[src/rtl/pcie_read_request_scheduler.sv]
// Host-to-card DMA read request scheduler: walks a PIO-loaded page table, issues 512 B
// memory read requests to pcie_tx, and tracks a pool of read tags until their completions land.
module pcie_read_request_scheduler #(
  parameter int          TAGS     = 8,
  parameter logic [7:0]  TAG_BASE = 8'h00
) (
  input  logic        clock,
  input  logic        reset,
  input  logic        pio_write_valid,
  input  logic [12:0] pio_write_address,
  input  logic [63:0] pio_write_data,
  input  logic [9:0]  fifo_free_blocks,
  input  logic        completion_done,
  input  logic [7:0]  completion_done_tag,
  output logic        read_request_valid,
  output logic [63:0] read_request_address,
  output logic [7:0]  read_request_tag,
  input  logic        read_request_ready,
  output logic        active,
  output logic [19:0] request_count,
  output logic [5:0]  outstanding,
  output logic        complete,
  output logic        tag_error
);

  localparam int         SW        = (TAGS > 1) ? $clog2(TAGS) : 1;
  localparam logic [7:0] SLOT_MASK = 8'(TAGS - 1);

  typedef enum logic [1:0] {IDLE, LOOKUP, REQUEST} state_t;

  state_t          state;
  logic [42:0]     page_table [32];
  logic [TAGS-1:0] busy;
  logic [19:0]     limit;
  logic [42:0]     page_q;
  logic [SW-1:0]   slot_q;

  // PIO decode
  logic enable_write, disable_write, limit_write, page_write;
  assign enable_write  = pio_write_valid && (pio_write_address == 13'd16);
  assign disable_write = pio_write_valid && (pio_write_address == 13'd17);
  assign limit_write   = pio_write_valid && (pio_write_address == 13'd18);
  assign page_write    = pio_write_valid && (pio_write_address[12:9] == 4'd2);

  // NOTE: the page table is plain storage that PIO loads before use, so it takes no reset;
  // keeping reset off the array lets it map onto RAM/LUT-RAM.
  always_ff @(posedge clock) begin
    if (page_write) page_table[pio_write_address[4:0]] <= pio_write_data[63:21];
  end

  // Lowest free tag slot; scanning downward lets the lowest index win.
  logic          free_found;
  logic [SW-1:0] free_slot;
  always_comb begin
    // NOTE: every output of this block gets a default first so no path leaves it unassigned (no latch).
    free_found = 1'b0;
    free_slot  = '0;
    for (int i = TAGS - 1; i >= 0; i--) begin
      if (!busy[i]) begin
        free_found = 1'b1;
        free_slot  = SW'(i);
      end
    end
  end

  logic issue_ok;
  assign issue_ok = active && (request_count < limit) && free_found &&
                    (fifo_free_blocks > {4'd0, outstanding});

  // A retire is honoured only for an in-range tag that is currently in flight.
  logic          retire_in_range, retire_ok, fire;
  logic [SW-1:0] retire_slot;
  assign retire_slot     = completion_done_tag[SW-1:0];
  assign retire_in_range = ((completion_done_tag & ~SLOT_MASK) == TAG_BASE) &&
                           (int'(retire_slot) < TAGS);
  assign retire_ok       = completion_done && retire_in_range && busy[retire_slot];
  assign fire            = read_request_valid && read_request_ready;

  assign complete = active && (request_count == limit) && (outstanding == 6'd0);

  // Control registers, tag pool and in-flight count.
  // NOTE: sequential state uses non-blocking assignments so every register samples pre-edge values.
  always_ff @(posedge clock or posedge reset) begin
    if (reset) begin
      active        <= 1'b0;
      request_count <= '0;
      limit         <= '0;
      tag_error     <= 1'b0;
      busy          <= '0;
      outstanding   <= '0;
    end else begin
      if (enable_write && !active) begin
        active        <= 1'b1;
        request_count <= '0;
        tag_error     <= 1'b0;
      end else begin
        if (disable_write) active <= 1'b0;
        if (fire)          request_count <= request_count + 20'd1;
      end
      if (completion_done && !retire_ok) tag_error <= 1'b1;
      if (limit_write) limit <= pio_write_data[19:0];

      // Issue and retire never touch the same slot: a retire needs the slot already busy.
      if (fire)      busy[slot_q]      <= 1'b1;
      if (retire_ok) busy[retire_slot] <= 1'b0;
      case ({fire, retire_ok})
        2'b10:   outstanding <= outstanding + 6'd1;
        2'b01:   outstanding <= outstanding - 6'd1;
        default: outstanding <= outstanding;
      endcase
    end
  end

  // Request FSM: IDLE latches page and tag, LOOKUP forms the request, REQUEST holds it until ready.
  always_ff @(posedge clock or posedge reset) begin
    if (reset) begin
      state                <= IDLE;
      page_q               <= '0;
      slot_q               <= '0;
      read_request_valid   <= 1'b0;
      read_request_address <= '0;
      read_request_tag     <= '0;
    end else begin
      case (state)
        IDLE: begin
          if (issue_ok) begin
            page_q <= page_table[request_count[16:12]];
            slot_q <= free_slot;
            state  <= LOOKUP;
          end
        end
        LOOKUP: begin
          if (!active || disable_write) begin
            state <= IDLE;
          end else begin
            read_request_address <= {page_q, request_count[11:0], 9'd0};
            read_request_tag     <= TAG_BASE | 8'(slot_q);
            read_request_valid   <= 1'b1;
            state                <= REQUEST;
          end
        end
        REQUEST: begin
          // Once raised, valid stays up until accepted, even if disabled meanwhile.
          if (read_request_ready) begin
            read_request_valid <= 1'b0;
            state              <= IDLE;
          end
        end
        default: begin
          read_request_valid <= 1'b0;
          state              <= IDLE;
        end
      endcase
    end
  end

endmodule

[config.mk]
export PLATFORM = asap7
export DESIGN_NAME = pcie_read_request_scheduler
export DESIGN_NICKNAME = d
export VERILOG_FILES = /design/src/rtl/pcie_read_request_scheduler.sv
export SDC_FILE = /design/constraint.sdc
export NUM_CORES = 2
export LEC_CHECK = 0
export BUFFER_PORTS_ARGS = -buffer_cell BUFx3_ASAP7_75t_R
export CORE_ASPECT_RATIO = 1.5
export CORE_MARGIN = 1.2
export CORE_UTILIZATION = 55
export CORNER = TC
export DETAILED_ROUTE_END_ITERATION = 12
export PLACE_DENSITY_LB_ADDON = 0.12
export SKIP_CTS_REPAIR_TIMING = 1
export SLEW_MARGIN = 15
export SYNTH_ARGS = -nofsm -noshare
export SYNTH_HDL_FRONTEND = slang
export SYNTH_SLANG_ARGS = --single-unit
[constraint.sdc]
# times in ps, capacitances in fF
create_clock -name clock -period 1091 [get_ports clock]
set_input_delay 109.1 -clock clock [delete_from_list [all_inputs] [get_ports clock]]
set_output_delay 109.1 -clock clock [all_outputs]
set_load 5 [all_outputs]
# ---- Word-level counts from Yosys, hierarchy flattened
# Memories as Yosys holds them, arrays and structs flattened. A register that Yosys moved wholly into a read port is not among the register bits.
# Cells that the tools add are included.
dict set report word_totals {
  register_bits 120
  input_bits 100
  output_inout_bits 102
  ramBits 1376
  word_cells 108
  memories 1
}
dict set report op_classes {
  n_mux 40
  order_cmp 6
  bitwise 5
  reduce_logical 30
  addsub 3
  n_eq_ne 12
}
# memory depth word_bits rd rd_ports_with_merged_regs write_ports line_no
set memory_table {}
lappend memory_table {page_table 32 43 1 1 1 32} ;# logic [42:0] page_table [32];
# operator n
set ops {}
lappend ops {{$mux 20} 2}
lappend ops {{$eq 13x5->1 const B} 3}
lappend ops {{$mux 3} 8}
lappend ops {{$add 20x1->20 const B} 1}
lappend ops {{$eq 20x20->1} 1}
lappend ops {{$lt 20x20->1} 1}
lappend ops {{$mux 1} 19}
lappend ops {{$logic_and 1x1->1} 16}
lappend ops {{$mux 8} 2}
lappend ops {{$pmux 6 s2} 1}
lappend ops {{$gt 10x6->1} 1}
lappend ops {{$and 8x8->8} 1}
lappend ops {{$logic_not 8->1} 1}
lappend ops {{$lt 3x4->1 const B} 2}
lappend ops {{$not 8->8} 1}
lappend ops {{$or 8x8->8} 1}
lappend ops {{$reduce_bool 2->1} 4}
lappend ops {{$add 6x1->6 const B} 1}
lappend ops {{$demux 1 s3} 2}
lappend ops {{$ge 3x1->1 const B} 2}
lappend ops {{$logic_not 6->1} 1}
lappend ops {{$mux 2} 3}
lappend ops {{$ne 2x2->1 const B} 3}
lappend ops {{$pmux 2 s3} 1}
lappend ops {{12 further kinds} 18}

# ---- Depth between registers and ports, before layout
dict set report logic_depth {
  ltp_word 12
  depth_mapped 11
  ltp_nobuf 9
}

# ---- Worst setup path after synthesis
# OpenSTA, ideal clock, no wires.
dict set report synth_path {
  kind {input-to-reg}
  start {in completion_done_tag[0]}
  end {reg outstanding[4]}
  path_stages 9
  required_time_ps 1082.3
  slack_ps 708.6
  arrival_time_ps 373.8
  cell_sequence {BUFx2 OA211x2 OA21x2 OA21x2 AND2x2 FAx1 AND3x1 AO32x1 XNOR2x2}
}
dict set report synth_between {
  elab_chain_len 5
}
# item line_no
set synth_lines {}
lappend synth_lines {{from (decl)} 14} ;# input logic [7:0] completion_done_tag,
lappend synth_lines {{$bmux 1 s3 (*)} 76} ;# assign retire_ok = completion_done && retire_in_range && busy[retire_slot];
lappend synth_lines {{$mux 1 (implied by the code) (*)} 76}
lappend synth_lines {{$logic_and 1x1->1 (*)} 76}
lappend synth_lines {{$eq 2x1->1 / $eq 2x2->1 (equally long branches)} 106} ;# case ({fire, retire_ok})
lappend synth_lines {{$pmux 6 s2 / $reduce_bool 2->1 (equally long branches)} --}
lappend synth_lines {{to (signal assigned)} 107} ;# 2'b10: outstanding <= outstanding + 6'd1;
lappend synth_lines {{to (signal assigned)} 108} ;# 2'b01: outstanding <= outstanding - 6'd1;
lappend synth_lines {{to (signal assigned)} 109} ;# default: outstanding <= outstanding;
lappend synth_lines {{to (decl)} 21} ;# output logic [5:0] outstanding,
# Mark *: on every way between the ends. The rest lies on a longest branch, timed or not. The select of a mux whose other input is x is not followed.
# A chain may end at the register's enable or synchronous reset.

# ---- Worst setup path after layout
dict set report layout_path {
  start {reg request_count[12]}
  end {reg page_q[33], read port of page_table}
}
dict set report layout_between {
  elab_chain_len 5
}
# item line_no
set layout_lines {}
lappend layout_lines {{from (decl)} 20} ;# output logic [19:0] request_count,
lappend layout_lines {{from (signal assigned)} 98} ;# if (fire) request_count <= request_count + 20'd1;
lappend layout_lines {{$lt 20x20->1} 67} ;# assign issue_ok = active && (request_count < limit) && free_found &&
lappend layout_lines {{$logic_and 1x1->1 (3 in a row)} 67}
lappend layout_lines {{$reduce_and 2->1 (no line)} --}
lappend layout_lines {{to (decl)} 35} ;# logic [42:0] page_q;
# Parallel ways exist; a longest one is shown, timed or not.

==> load_flow_metrics.sql <==
INSERT INTO impl_metrics (metric_group, metric, value, unit) VALUES
('yosys', 'synthDistinctLibCells', '46', ''),
('critical_path', 'worst_ep_required_time', '1175', 'ps'),
('routing', 'route.detailed.wl_per_inst', '2.70', 'um'),
('min_path', 'min_delay_path_depth', '2', ''),
('sta', 'setup_viol', '0', ''),
('sta', 'final_period_minus_worst_setup_slack', '676', 'ps'),
('routing', 'wl', '23400', 'um'),
('grt', 'gr-total-overflow', '0', ''),
('yosys', 'synth-compound-area-share', '0.243', ''),
('critical_path', 'worst-setup-path-type', 'reg -> reg', ''),
('final_layout', 'synthToLayoutAreaGrowth', '2.80', '%'),
('yosys', 'synth.ff_latch_count', '1539', ''),
('clocking', 'h-tree-depth', '3', ''),
('clocking', 'tritoncts', 'done', ''),
('clocking', 'path_clk_slew', '19', 'ps'),
('yosys', 'dominant_combinational_cell_family_by_area_after_synthesis', 'compound AO/OA/AOI/OAI gates', ''),
('final_layout', 'final.fill_count', '9761', ''),
('critical_path', 'setup.worst_path.start', 'request_count[12]', ''),
('yosys', 'synth-warning-count', '1', ''),
('yosys', 'share_of_the_synthesized_area_in_the_top_cell_type', '0.383', ''),
('sta', 'worst_slew_pin_slew', '330', 'ps'),
('grt', 'grt_pass1_vias', '60600', ''),
('floorplan', 'initial_core_util', '0.554', ''),
('yosys', 'share_of_synthesized_cell_area_in_full_adder_half_adder_and_majority_cells', '0.000320', ''),
('critical_path', 'crit_arrival', '760', 'ps'),
('critical_path', 'worstPathMaxFanout', '154', ''),
('placed_design', 'dp_worst_setup_slack', '469', 'ps'),
('yosys', 'yosys.area_share.xor_xnor', '0.00438', ''),
('min_path', 'holdPathEnd', 'tag_error', ''),
('floorplan', 'number_of_placement_rows', '197', ''),
('floorplan', 'die_area', '2130', 'um^2'),
('routing', 'detail_route.drc_violations', '0', ''),
('placed_design', 'io_buffers', '186', ''),
('final_layout', 'final_util', '0.569', ''),
('final_layout', 'layout.nets', '8218', ''),
('critical_path', 'path_buf_inv', '3', ''),
('clocking', 'max-clock-path-buffers', '3', ''),
('final_layout', 'n_antenna_cell', '0', ''),
('clocking', 'cts.sink_count', '1539', ''),
('yosys', 'synth-simple-area-share', '0.218', ''),
('sta', 'max_slew_vio_count', '23', ''),
('critical_path', 'start_kind', 'register', ''),
('sta', 'timing_hold_violations_final', '0', ''),
('sta', 'ratio_of_final_minimum_period_to_clock_period', '0.619', ''),
('critical_path', 'timing.reg2reg.setup_slack', '415', 'ps'),
('yosys', 'synth_flop_cell', 'DFFHQNx1_ASAP7_75t_R', ''),
('final_layout', 'post_route_cells_drive_above_1_share', '0.174', ''),
('placed_design', 'routabilityCongestion', '0.562', ''),
('sta', 'maxClockFrequency', '1480', 'MHz'),
('critical_path', 'critPathSlowestCell', 'BUFx3_ASAP7_75t_R', ''),
('critical_path', 'timing.critical_path.cells', 'BUFx10 -> BUFx3 -> BUFx3 -> NAND2x1 -> OA211x2 -> OR3x1 -> OA211x2 -> OR3x1 -> AND3x1 -> OA21x2', ''),
('min_path', 'hold_start', 'completion_done', ''),
('yosys', 'synth_top_cells_by_area', 'DFFHQNx1_ASAP7_75t_R (38%), AO21x1_ASAP7_75t_R (14%), NOR2x1_ASAP7_75t_R (12%), OA211x2_ASAP7_75t_R (7.7%), DFFASRHQNx1_ASAP7_75t_R (5.9%)', ''),
('yosys', 'syn_inst', '8353', ''),
('sta', 'setup_repair_after_global_routing_missed_its_margin', 'false', ''),
('floorplan', 'ioPinCount', '202', ''),
('floorplan', 'die_height', '55.9', 'um'),
('placed_design', 'placed_cells_incl_taps', '8532', ''),
('yosys', 'synth_async_sr_flop_share', '0.106', ''),
('clocking', 'cts.root.buffer_cell', 'BUFx16f_ASAP7_75t_R', ''),
('critical_path', 'max_stage_delay', '98', 'ps'),
('routing', 'routed-via-count', '68900', ''),
('grt', 'grtUsageTotal', '0.128', ''),
('grt', 'grt_start_max_net_pins', '155', ''),
('run_status', 'status', 'finished with violations', ''),
('run_status', 'violations', 'max-slew violations', ''),
('yosys', 'synth.largest_area_cell', 'DFFHQNx1_ASAP7_75t_R', ''),
('final_layout', 'layoutNonFillerInstCount', '8666', ''),
('yosys', 'avg_inst_size_synth', '0.125', 'um^2'),
('routing', 'drt.antenna.violating_nets', '0', ''),
('grt', 'global_route_wire_length_before_repair', '34400', 'um');
[Yosys cell counts (8+ instances only)]
cell / n
OA21x2_ASAP7_75t_R: 150
AO33x2_ASAP7_75t_R: 10
BUFx2_ASAP7_75t_R: 596
AO32x1_ASAP7_75t_R: 10
OR4x1_ASAP7_75t_R: 15
NOR2x1_ASAP7_75t_R: 1395
NAND2x1_ASAP7_75t_R: 664
DFFASRHQNx1_ASAP7_75t_R: 163
AO21x1_ASAP7_75t_R: 1640
AND2x2_ASAP7_75t_R: 80
INVx1_ASAP7_75t_R: 793
OR2x2_ASAP7_75t_R: 23
OA211x2_ASAP7_75t_R: 693
OR3x1_ASAP7_75t_R: 331
DFFHQNx1_ASAP7_75t_R: 1376
BUFx3_ASAP7_75t_R: 140
OAI21x1_ASAP7_75t_R: 70
BUFx6f_ASAP7_75t_R: 29
AO22x1_ASAP7_75t_R: 8
XNOR2x2_ASAP7_75t_R: 20
AND3x1_ASAP7_75t_R: 75
BUFx4f_ASAP7_75t_R: 8
[sequential cells by signal, summed over array words and instances (netlist names), 6 cells and up]
signal and count:
page_q 43, request_count 20, read_request_address 55, limit 20, page_table 1376, busy 8, outstanding 6
[worst register-to-register path: cells and delay by family (launching register included)]
family	cells	stage delay, ps
AO/OA/AOI/OAI	3	103
flip-flops	1	95
AND/OR/NAND/NOR	4	146
buffers and inverters	3	321
[worst max-delay path by stage]
stage               cells past startpoint         end
floorplan                               1      active
global placement                       10  page_q[33]
detailed placement                     10  page_q[33]
CTS                                    10  page_q[33]
global route                           10  page_q[33]
finish                                 10  page_q[33]
[kinds of logic (layout without fill, tap and decap cells)]
kind of cell             count (synthesis)  in the layout
other                                    2            177
AO/OA/AOI/OAI                         2600           2600
XOR/XNOR                                28             28
buffers and inverters                 1579           1224
adder cells (fa/ha/maj)                  2              2
flip-flops                            1539           1539
AND/OR/NAND/NOR                       2603           2603
[where the power goes]
group	internal, uW	switching, uW
Clock	815	575
Combinational	217	210
Sequential	1740	69.7
Total	2780	856
[metrics by stage]
| stage | power, uW | instance area, um^2 |
|---|---|---|
| finish | 3630 | 1080 |
| global route | 3710 | 1080 |
| CTS | 3640 | 1080 |
| detailed placement | 2290 | 1040 |
| global placement | 2290 | 1040 |
| floorplan | 2240 | 1060 |
[cell type report]
cell class / instances / area (um^2) / area share
Inverter: 798 / 35.2 / 0.0326
Timing Repair Buffer: 292 / 28.3 / 0.0262
Clock buffer: 120 / 39.9 / 0.0370
Tap cell: 493 / 14.4 / 0.0133
Clock inverter: 14 / 1.08 / 0.00100
Sequential cell: 1539 / 463 / 0.430
Multi-Input combinational cell: 5233 / 488 / 0.453
Tie cell: 177 / 7.74 / 0.00718
[metal layers]
| layer | global-route usage | up-vias | routed length, um |
|---|---|---|---|
| M7 | 0 | - | 0 |
| M6 | 0 | 0 | 1 |
| M5 | 0.0195 | 4 | 438 |
| M4 | 0.0238 | 321 | 2040 |
| M3 | 0.289 | 3288 | 12300 |
| M2 | 0.284 | 38600 | 8660 |
| M1 | - | 26700 | - |
[layout by cell type (no fill, tap or decap), types with 9 or more instances in the layout]
master / instances
OA21x2_ASAP7_75t_R: 150
BUFx3_ASAP7_75t_R: 253
BUFx4f_ASAP7_75t_R: 10
BUFx6f_ASAP7_75t_R: 31
XNOR2x2_ASAP7_75t_R: 20
BUFx10_ASAP7_75t_R: 21
AO32x1_ASAP7_75t_R: 10
AO33x2_ASAP7_75t_R: 10
AO21x1_ASAP7_75t_R: 1640
OR4x1_ASAP7_75t_R: 15
OAI21x1_ASAP7_75t_R: 70
BUFx16f_ASAP7_75t_R: 9
INVx1_ASAP7_75t_R: 789
TIEHIx1_ASAP7_75t_R: 163
NOR2x1_ASAP7_75t_R: 1395
AND2x2_ASAP7_75t_R: 80
DFFASRHQNx1_ASAP7_75t_R: 163
BUFx2_ASAP7_75t_R: 12
BUFx24_ASAP7_75t_R: 73
NAND2x1_ASAP7_75t_R: 664
OR2x2_ASAP7_75t_R: 23
TIELOx1_ASAP7_75t_R: 14
DFFHQNx1_ASAP7_75t_R: 1376
INVx3_ASAP7_75t_R: 11
OR3x1_ASAP7_75t_R: 331
AND3x1_ASAP7_75t_R: 75
OA211x2_ASAP7_75t_R: 693
Note: power is estimated with default switching activity, not from simulation.
